**src/rtl/evm_v3.sv**
```systemverilog
// Four-candidate voting machine core: edge-detected one-hot votes, saturating tallies.
// Optional TOTAL_DISPLAY_EN adds a total-votes counter shown for buttons 4'b1111.
module evm_v3 #(
    parameter int CNT_W    = 8,
    parameter int NUM_CAND = 4
) (
    input  logic                clk,
    input  logic                reset,
    input  logic                mode,
    input  logic [NUM_CAND-1:0] candid_button,
    output logic [NUM_CAND-1:0] vot_logged,
    output logic                valid_vote,
    output logic                invalid_vote,
    output logic [CNT_W-1:0]    display_out
);

    logic [NUM_CAND-1:0] btn_q, btn_prev_q;
    logic                mode_q;
    logic [CNT_W-1:0]    cnt_q [NUM_CAND];
    logic [CNT_W-1:0]    cnt_d [NUM_CAND];
    logic [NUM_CAND-1:0] vot_q, vot_d;
    logic                valid_q, valid_d;
    logic                invalid_q, invalid_d;
    logic [CNT_W-1:0]    disp_q, disp_d;
`ifdef TOTAL_DISPLAY_EN
    logic [CNT_W-1:0]    total_q, total_d;
`endif

    logic                press;
    logic                one_hot;
    logic [CNT_W-1:0]    sel_cnt;

    assign press   = (btn_q != btn_prev_q) && (btn_q != '0);
    assign one_hot = (btn_q != '0) &&
                     ((btn_q & (btn_q - NUM_CAND'(1))) == '0);

    always_comb begin
        sel_cnt = '0;
        for (int i = 0; i < NUM_CAND; i++) begin
            if (btn_q[i]) sel_cnt = cnt_q[i];
        end
    end

    always_comb begin
        cnt_d     = cnt_q;
        vot_d     = vot_q;
        valid_d   = 1'b0;
        invalid_d = 1'b0;
        disp_d    = '0;
        if (!mode_q) begin
            if (press) begin
                if (one_hot) begin
                    valid_d = 1'b1;
                    vot_d   = btn_q;
                    for (int i = 0; i < NUM_CAND; i++) begin
                        if (btn_q[i] && cnt_q[i] != '1)
                            cnt_d[i] = cnt_q[i] + CNT_W'(1);
                    end
                end else begin
                    invalid_d = 1'b1;
                end
            end
        end else begin
            // Result mode: counters frozen, only the display is refreshed
            if (one_hot) begin
                disp_d = sel_cnt;
`ifdef TOTAL_DISPLAY_EN
            end else if (btn_q == '1) begin
                disp_d = total_q;
`endif
            end
        end
    end

`ifdef TOTAL_DISPLAY_EN
    always_comb begin
        total_d = total_q;
        if (valid_d && total_q != '1) total_d = total_q + CNT_W'(1);
    end

    always_ff @(posedge clk or posedge reset) begin
        if (reset) total_q <= '0;
        else       total_q <= total_d;
    end
`endif

    always_ff @(posedge clk or posedge reset) begin
        if (reset) begin
            btn_q      <= '0;
            btn_prev_q <= '0;
            mode_q     <= 1'b0;
            cnt_q      <= '{default: '0};
            vot_q      <= '0;
            valid_q    <= 1'b0;
            invalid_q  <= 1'b0;
            disp_q     <= '0;
        end else begin
            btn_q      <= candid_button;
            btn_prev_q <= btn_q;
            mode_q     <= mode;
            cnt_q      <= cnt_d;
            vot_q      <= vot_d;
            valid_q    <= valid_d;
            invalid_q  <= invalid_d;
            disp_q     <= disp_d;
        end
    end

    assign vot_logged   = vot_q;
    assign valid_vote   = valid_q;
    assign invalid_vote = invalid_q;
    assign display_out  = disp_q;

endmodule

```
**config.mk**
```make
export PLATFORM = ihp-sg13g2
export DESIGN_NAME = evm_v3
export DESIGN_NICKNAME = d
export VERILOG_FILES = /design/src/rtl/evm_v3.sv
export SDC_FILE = /design/constraint.sdc
export NUM_CORES = 1
export LEC_CHECK = 0
export BUFFER_PORTS_ARGS = -buffer_cell sg13g2_buf_2
export CORE_MARGIN = 20
export CORE_UTILIZATION = 55
export CTS_CLUSTER_DIAMETER = 120
export DETAILED_ROUTE_END_ITERATION = 6
export PLACE_DENSITY = 0.84
export SLEW_MARGIN = 20
export SYNTH_ARGS = -nofsm -noshare
export SYNTH_HDL_FRONTEND = slang
export SYNTH_SLANG_ARGS = --single-unit
```
**constraint.sdc**
```tcl
create_clock -name clk -period 2 [get_ports clk]
set_input_delay 0.4 -clock clk [delete_from_list [all_inputs] [get_ports clk]]
set_output_delay 0.4 -clock clk [all_outputs]
set_load 0.1 [all_outputs]
```
==> results.cfg, run 1 <==
[synthesis]
ys_seq_area_share_pct = 57.58
synth_common_cells = dfrbpq_1 (55), xnor2_1 (21), nand2_1 (14), nand4_1 (14), nor2_1 (13)
synth.most_common_cell = dfrbpq_1
ys_ff_latch = 55
ys.flop_type = dfrbpq_1
syn_area_per_cell_um2 = 20.08
yosysWarnings = 1
netlist.area_leader.share_pct = 57.58
netlist_area_mm2 = 0.004679
synth_area_leader_cell = dfrbpq_1
syn-num-nets = 240
synth.distinct_cells = 26
netlist_top_cells_area = dfrbpq_1 (58%), xnor2_1 (6.5%), nand4_1 (3.3%), mux2_1 (3.1%), a221oi_1 (2.5%)
syn_inst = 233

[die]
die_h_um = 132.2
nWellTaps = 0
fp.dieArea_mm2 = 0.01749
rows = 23
initial_core_util_pct = 58.71
coreArea_mm2 = 0.007971
ios = 21
fp.dieW_um = 132.2

[route]
drt_iter0_drc = 92
wirelength_mm = 6.760
viasPerCell = 6.565
ant_nets = 0
wire_per_inst_um = 24.49
vias = 1812
top_layer_used = Metal5
metal4_length_um = 138
drc = 0
firstDrtPassIters = 5
wl_metal3_mm = 2.994
wl_metal2_mm = 3.625

[cells_and_area]
drive_above_1_share_pct = 12.32
fin_cells = 276
area_growth_pct = 7.212
fillers = 394
design_area_mm2 = 0.005017
seq_area_mm2 = 0.002694
fin_nets = 284
antennaDiodeCount = 0
multi_input_area_mm2 = 0.001804

[cts]
cts_resized = 0
clk_latency_ps = 230
h-tree-depth = 3
cts_made_buffers = 9
clkTransAtPathRegs_ps = 50
ctsHoldBuffers = 0
cts_buffer_depth = 2
numClockSinks = 55
cts_setup_buffers = 0
cts_root_buffer = buf_4
tritoncts = built

[worst_setup_path]
arrival_ps = 1700
start_kind = flop
critical_path_class = reg -> reg
required_ps = 2090
ff2ff_setup_slack_ps = 390
setup.worst_path.end_class = flop
cp_max_fo = 8

[timing]
rsz0062_at_grt = false
fin_crit_ps = 1612
hold_viol = 0
tns_ps = 0
fin_crit_sh_pct = 80.60
fmax_mhz = 620.3
fin_skew_ps = 6.375
worst_pin_slew_ps = 443.4
slew_headroom_pct = 82.32
drv_fanout = 0
finalMaxSlewViolations = 0
setup_violations = 0

[placed_design]
dp_cells = 266
port_buffers = 20
dpl.hpwl_mm = 5.203
placed_cell_area_mm2 = 0.004881
routabilityCongestion = 0.4757

[run_status]
run_status = finished clean

[power]
worst_ir_drop_vdd_uv = 2967
p_total_mw = 2.561
power.leakage_nw = 208.8
power_density_mw_per_mm2 = 510.4

[grt]
grt_max_degree = 9
track_usage_pct = 5.625
first_global_vias = 1852
grt_pass1_wl_mm = 11.26
overflow = 0
antenna_found_initial = 0

[worst_hold_path]
hp-class = reg -> reg

[run]
drv_cap = 0
[cells by family after synthesis]
group	share of synthesized area [%]
DFF	57.58
xor gates and xnor gates	8.686
AOI/OAI and AO/OA	6.553
buffers and inverters	3.877
and+or+nand+nor	20.20
muxes	3.102
[metrics by stage]
stage	worst slack [ps]	hold WS [ps]	utilization, %
final	388.0	239.7	62.94
after global routing	243.0	224.0	62.94
after CTS	403.6	244.1	62.94
after detailed placement	429.7	233.3	61.23
after global placement	521.6	224.8	61.23
after floorplan	428.5	211.8	-
[power by group]
part / internal (mW) / switching, mW
Clock: 0.167 / 0.209
Sequential: 1.72 / 0.118
Combinational: 0.135 / 0.212
Total: 2.02 / 0.539
[layout by cell type (no fill, tap or decap), drive strengths merged]
cell type and instances:
and2 11, nand2 14, inv 6, nand3 12
and3 2, nor3 13, or2 1, xor2 7
buf 53, o21ai 7, xnor2 21, nor2 13
and4 2, a21o 5, nor2b 9, a221oi 8
dfrbpq 55, a21oi 7, nand2b 5, mux2 8
nand4 14, nor4 3
[area by class of cell]
cell class,count,share of cell area (%)
timing repair buffer,44,7.089
sequential,55,53.71
inverter,5,0.5425
multi-input combinational,162,35.95
clock inverter,1,0.1085
clock buffer,9,2.604
[flip-flops by register name, summed over array words and instances (netlist names)]
signal and count:
invalid_vote 1, vot_logged 4, btn_q 4, cnt_q 32, valid_vote 1, display_out 8, mode_q 1, btn_prev_q 4
[critical path, cell delays in order (launching register included)]
cell,delay (ps)
dfrbpq_1,210
buf_1,170
inv_1,70
a221oi_1,390
nor3_2,220
buf_1,200
nand4_1,90
xnor2_1,120
[path summary, 6_finish.rpt]
kind	startpoint	to	cells after the start
min in group asynchronous	reset	cnt_q[8]	2
hold / removal	btn_q[0]	btn_prev_q[0]	0
max in group asynchronous	reset	display_out[0]	4
hold reg to reg	btn_q[0]	btn_prev_q[0]	0
setup / recovery	btn_q[0]	cnt_q[27]	7
setup reg to reg	btn_q[0]	cnt_q[27]	7
[metal layers]
layer / vias to the layer above / GRT usage (%)
Metal1: 951 / -
Metal2: 825 / 14.42
Metal3: 34 / 8.780
Metal4: 2 / 0
Metal5: - / 0
(Power assumes the default switching activity.)
==> inputs of run 2 (changes only) <==
==> constraint.sdc (replaced) <==
create_clock -name clk -period 1.53 [get_ports clk]
set_input_delay 0.306 -clock clk [delete_from_list [all_inputs] [get_ports clk]]
set_output_delay 0.306 -clock clk [all_outputs]
set_load 0.1 [all_outputs]
==> results.cfg, run 2 (synthesis gave the netlist of run 1 again) <==
[cts]
numClockSinks = 55
cts_setup_buffers = 0
h-tree-depth = 3
clk_latency_ps = 240
ctsHoldBuffers = 0
tritoncts = built
cts_resized = 0
clkTransAtPathRegs_ps = 50
cts_root_buffer = buf_4
cts_buffer_depth = 2
cts_made_buffers = 9

[cells_and_area]
most-common-layout-cells = dfrbpq_1 (55), buf_2 (25), xnor2_1 (21)
fillers = 381
top_register = cnt_q
antennaDiodeCount = 0
design_area_mm2 = 0.005026
largest_reg_flops = 32
area_growth_pct = 7.406
layout_commonest_cell = dfrbpq_1
fin_util_pct = 63.05
fin_nets = 284
drive_above_1_share_pct = 14.13

[route]
ant_nets = 0
wirelength_mm = 6.807
vias = 1798
drt_iter0_drc = 98
wire_per_inst_um = 24.66
firstDrtPassIters = 4
viasPerCell = 6.514
drc = 0

[timing]
drv_fanout = 0
finalMaxSlewViolations = 0
slew_headroom_pct = 87.61
finalWorstSetupSlack_ps = 112.5
fin_crit_ps = 1417
fin_skew_ps = 5.386
fin_crit_sh_pct = 92.65
worst_pin_slew_ps = 310.6
hold_viol = 0
holdWs_ps = 151.2
fmax_mhz = 705.5
setup_violations = 0
rsz0062_at_grt = false
tns_ps = 0

[placed_design]
dpl.hpwl_mm = 5.150
place_ws_ps = 158.4
port_buffers = 20
placed_cell_area_mm2 = 0.004890
routabilityCongestion = 0.4768

[worst_setup_path]
required_ps = 1640
cpMostUsedCell = nor3_2
critPathTopFamily = simple AND/OR/NAND/NOR gates
crit_path_end = cnt_q[7]
start_kind = flop
critPathLaunch = btn_q[2]
worstReg2RegStart = btn_q[2]
max_stage_delay_ps = 280
cp.buffers_inverters = 2
cp_max_fo = 8
reg2reg_depth = 7
path_cells = nor3_2 > a21o_1 > nor3_2 > buf_2 > buf_1 > nand2_1 > o21ai_1
ff2ff_setup_slack_ps = 110
worst-path-stages = 7
cp_slowest_cell = dfrbpq_1
setup.worst_path.end_class = flop
critical_path_class = reg -> reg
arrival_ps = 1520
regToRegEndpoint = cnt_q[7]

[grt]
track_usage_pct = 5.759
grt_pass1_wl_mm = 11.32
first_global_vias = 1834
antenna_found_initial = 0
grt_max_degree = 9
overflow = 0

[power]
power_switching_uw = 719.1
clkPwrFrac_pct = 15.0
p_int_mw = 2.644
seq_power_share_pct = 71.4
power.leakage_nw = 211.2
combinationalPowerShare_pct = 13.7
worst_ir_drop_vdd_uv = 6352
power_density_mw_per_mm2 = 669.2
p_sw_share_pct = 21.38

[die]
fp.dieW_um = 132.2
rows = 23
die_h_um = 132.2
coreArea_mm2 = 0.007971
initial_core_util_pct = 58.71
fp.dieArea_mm2 = 0.01749
nWellTaps = 0
ios = 21

[worst_hold_path]
hp-class = in -> reg

[run]
drv_cap = 0

[run_status]
run_status = finished clean
## run 2: cell count changes in the layout (fill, tap and decap cells not counted)
cell / before / now
buf_1: 24 / 19
buf_2: 20 / 25
## run 2: per-stage QoR
stage               power (mW)  instances
floorplan                2.762        233
global placement         2.866        266
global route             3.487        276
detailed placement       2.884        266
CTS                      3.385        276
finish                   3.363        276
## run 2: area by class of cell
class / count / area, um2 / area share (%)
Clock buffer: 9 / 130.6 / 2.599
Clock inverter: 1 / 5.443 / 0.1083
Inverter: 5 / 27.22 / 0.5415
Multi-Input combinational cell: 162 / 1804 / 35.88
Sequential cell: 55 / 2694 / 53.61
Timing Repair Buffer: 44 / 364.7 / 7.256
## run 2: worst reg2reg max path, stage delays in order, from the launching register on
cell      delay, ps
dfrbpq_1        280
nor3_2           90
a21o_1          190
nor3_2          230
buf_2           190
buf_1           110
nand2_1          80
o21ai_1         100
## run 2: worst min path at each step
stage | from | endpoint | slack [ps] | cells after the start
global placement | btn_q[0] | btn_prev_q[0] | 250 | 0
finish | candid_button[2] | btn_q[2] | 150 | 1
CTS | candid_button[2] | btn_q[2] | 140 | 1
detailed placement | btn_q[0] | btn_prev_q[0] | 260 | 0
floorplan | btn_q[0] | btn_prev_q[0] | 210 | 0
global route | candid_button[2] | btn_q[2] | 130 | 1
## run 2: routing by layer
layer | track usage [%] | vias to the layer above | routed length, um
Metal1 | - | 949 | -
Metal2 | 14.94 | 814 | 3694
Metal4 | 0 | 0 | 107
Metal3 | 8.861 | 35 | 3005
Metal5 | 0 | - | 0
## run 2: power by group through the flow
stage / Sequential (mW) / Combinational, mW / Clock [mW]
after floorplan: 2.51 / 0.253 / 0
after global placement: 2.42 / 0.449 / 0
after detailed placement: 2.43 / 0.459 / 0
after CTS: 2.40 / 0.463 / 0.522
after global routing: 2.42 / 0.498 / 0.567
final: 2.40 / 0.460 / 0.504
==> inputs of run 3 (changes only) <==
--- a/config.mk
+++ b/config.mk
@@ -7,7 +7,7 @@
 export LEC_CHECK = 0
 export BUFFER_PORTS_ARGS = -buffer_cell sg13g2_buf_2
 export CORE_MARGIN = 20
-export CORE_UTILIZATION = 55
+export CORE_UTILIZATION = 53
 export CTS_CLUSTER_DIAMETER = 120
 export DETAILED_ROUTE_END_ITERATION = 6
 export PLACE_DENSITY = 0.84
==> constraint.sdc (replaced) <==
create_clock -name clk -period 1.2 [get_ports clk]
set_input_delay 0.24 -clock clk [delete_from_list [all_inputs] [get_ports clk]]
set_output_delay 0.24 -clock clk [all_outputs]
set_load 0.1 [all_outputs]
==> results.cfg, run 3 (synthesis gave the netlist of run 1 again) <==
[run_status]
run_status = finished, violations left
violations = negative setup slack

[worst_setup_path]
cp_slowest_cell = dfrbpq_2
arrival_ps = 1370
critical_path_class = reg -> reg
critPathTopFamily = simple AND/OR/NAND/NOR gates
start_kind = flop
setup.worst_path.end_class = flop
required_ps = 1320
max_stage_delay_ps = 230
path_cells = nor3_2 > buf_1 > a21o_2 > nor3_2 > buf_8 > nand4_1 > mux2_1
cp_max_fo = 8
cpMostUsedCell = nor3_2
cp.buffers_inverters = 2

[cts]
cts_made_buffers = 9
cts_buffer_depth = 2
numClockSinks = 55
cts_root_buffer = buf_4
h-tree-depth = 3
tritoncts = built
clkTransAtPathRegs_ps = 50
clk_latency_ps = 240

[run]
drv_cap = 0

[cells_and_area]
fin_nets = 305
fin_cells = 297
largest_reg_flops = 32
top_register = cnt_q
area_growth_pct = 12.87
fillers = 417
design_area_mm2 = 0.005282
antennaDiodeCount = 0
layout_commonest_cell = dfrbpq_1
most-common-layout-cells = dfrbpq_1 (51), buf_2 (32), buf_1 (29)
fin_util_pct = 62.20
drive_above_1_share_pct = 21.21

[grt]
antenna_found_initial = 0
track_usage_pct = 5.738
grt_pass1_wl_mm = 11.32
overflow = 0
first_global_vias = 1827
grt_max_degree = 9

[route]
firstDrtPassIters = 4
wirelength_mm = 7.343
wire_per_inst_um = 24.72
vias = 1834
ant_nets = 0
drc = 0
viasPerCell = 6.175
drt_iter0_drc = 75

[placed_design]
routabilityCongestion = 0.4797
placed_cell_area_mm2 = 0.005008
dpl.hpwl_mm = 5.357
port_buffers = 20
place_ws_ps = -36.83
dp_cells = 278

[die]
fp.dieW_um = 134.0
nWellTaps = 0
fp.dieArea_mm2 = 0.01795
rows = 24
coreArea_mm2 = 0.008491
ios = 21
initial_core_util_pct = 55.11
die_h_um = 134.0

[timing]
fin_crit_ps = 1252
finalWorstSetupSlack_ps = -52.10
slew_headroom_pct = 88.73
setup_violations = 16
hold_viol = 0
fin_skew_ps = 7.581
drv_fanout = 0
worst_pin_slew_ps = 282.5
tns_ps = -369.5
rsz0062_at_grt = true
fmax_mhz = 798.7
finalMaxSlewViolations = 0
holdWs_ps = 81.35
fin_crit_sh_pct = 104.3

[power]
power_density_mw_per_mm2 = 821.9
p_total_mw = 4.341
worst_ir_drop_vdd_uv = 5662
power.leakage_nw = 230.1

[worst_hold_path]
hp-class = in -> reg
run 3: cell type report:
cell class / count / area (um2) / share of cell area [%]
sequential: 55 / 2702 / 51.15
multi-input combinational: 162 / 1838 / 34.80
timing repair buffer: 65 / 577.0 / 10.92
clock buffer: 9 / 130.6 / 2.473
inverter: 5 / 29.03 / 0.5496
clock inverter: 1 / 5.443 / 0.1031
run 3: final timing paths:
| path | slack [ps] | end | depth (start not counted) | startpoint |
|---|---|---|---|---|
| max in group asynchronous | 550 | cnt_q[3] | 4 | reset |
| max | -50 | cnt_q[6] | 7 | btn_q[2] |
| max reg2reg | -50 | cnt_q[6] | 7 | btn_q[2] |
| min in group asynchronous | 210 | btn_q[3] | 2 | reset |
| min | 80 | mode_q | 1 | mode |
| min reg2reg | 260 | btn_prev_q[0] | 0 | btn_q[0] |
run 3: timing repair:
action / in CTS / in global routing
setup endpoints to repair: 18 / 38
pin swaps: 5 / 12
hold buffers: 0 / 0
resized for setup: 5 / 13
setup buffers: 4 / 6
cloned: 0 / 0
run 3: where the power goes:
part,switching (mW),internal (mW)
Sequential,0.183,2.87
Clock,0.370,0.279
Combinational,0.382,0.258
Total,0.936,3.41
run 3: worst reg2reg max path: stages (launching register included):
cell      delay (ps)
dfrbpq_2         230
nor3_2            60
buf_1             80
a21o_2           160
nor3_2           190
buf_8            130
nand4_1          120
mux2_1           160
run 3: routing by layer:
metal,track usage [%],routed length [um],vias up
Metal5,0,0,-
Metal4,0,196,0
Metal3,8.328,3070,43
Metal2,15.57,4075,806
Metal1,-,-,985
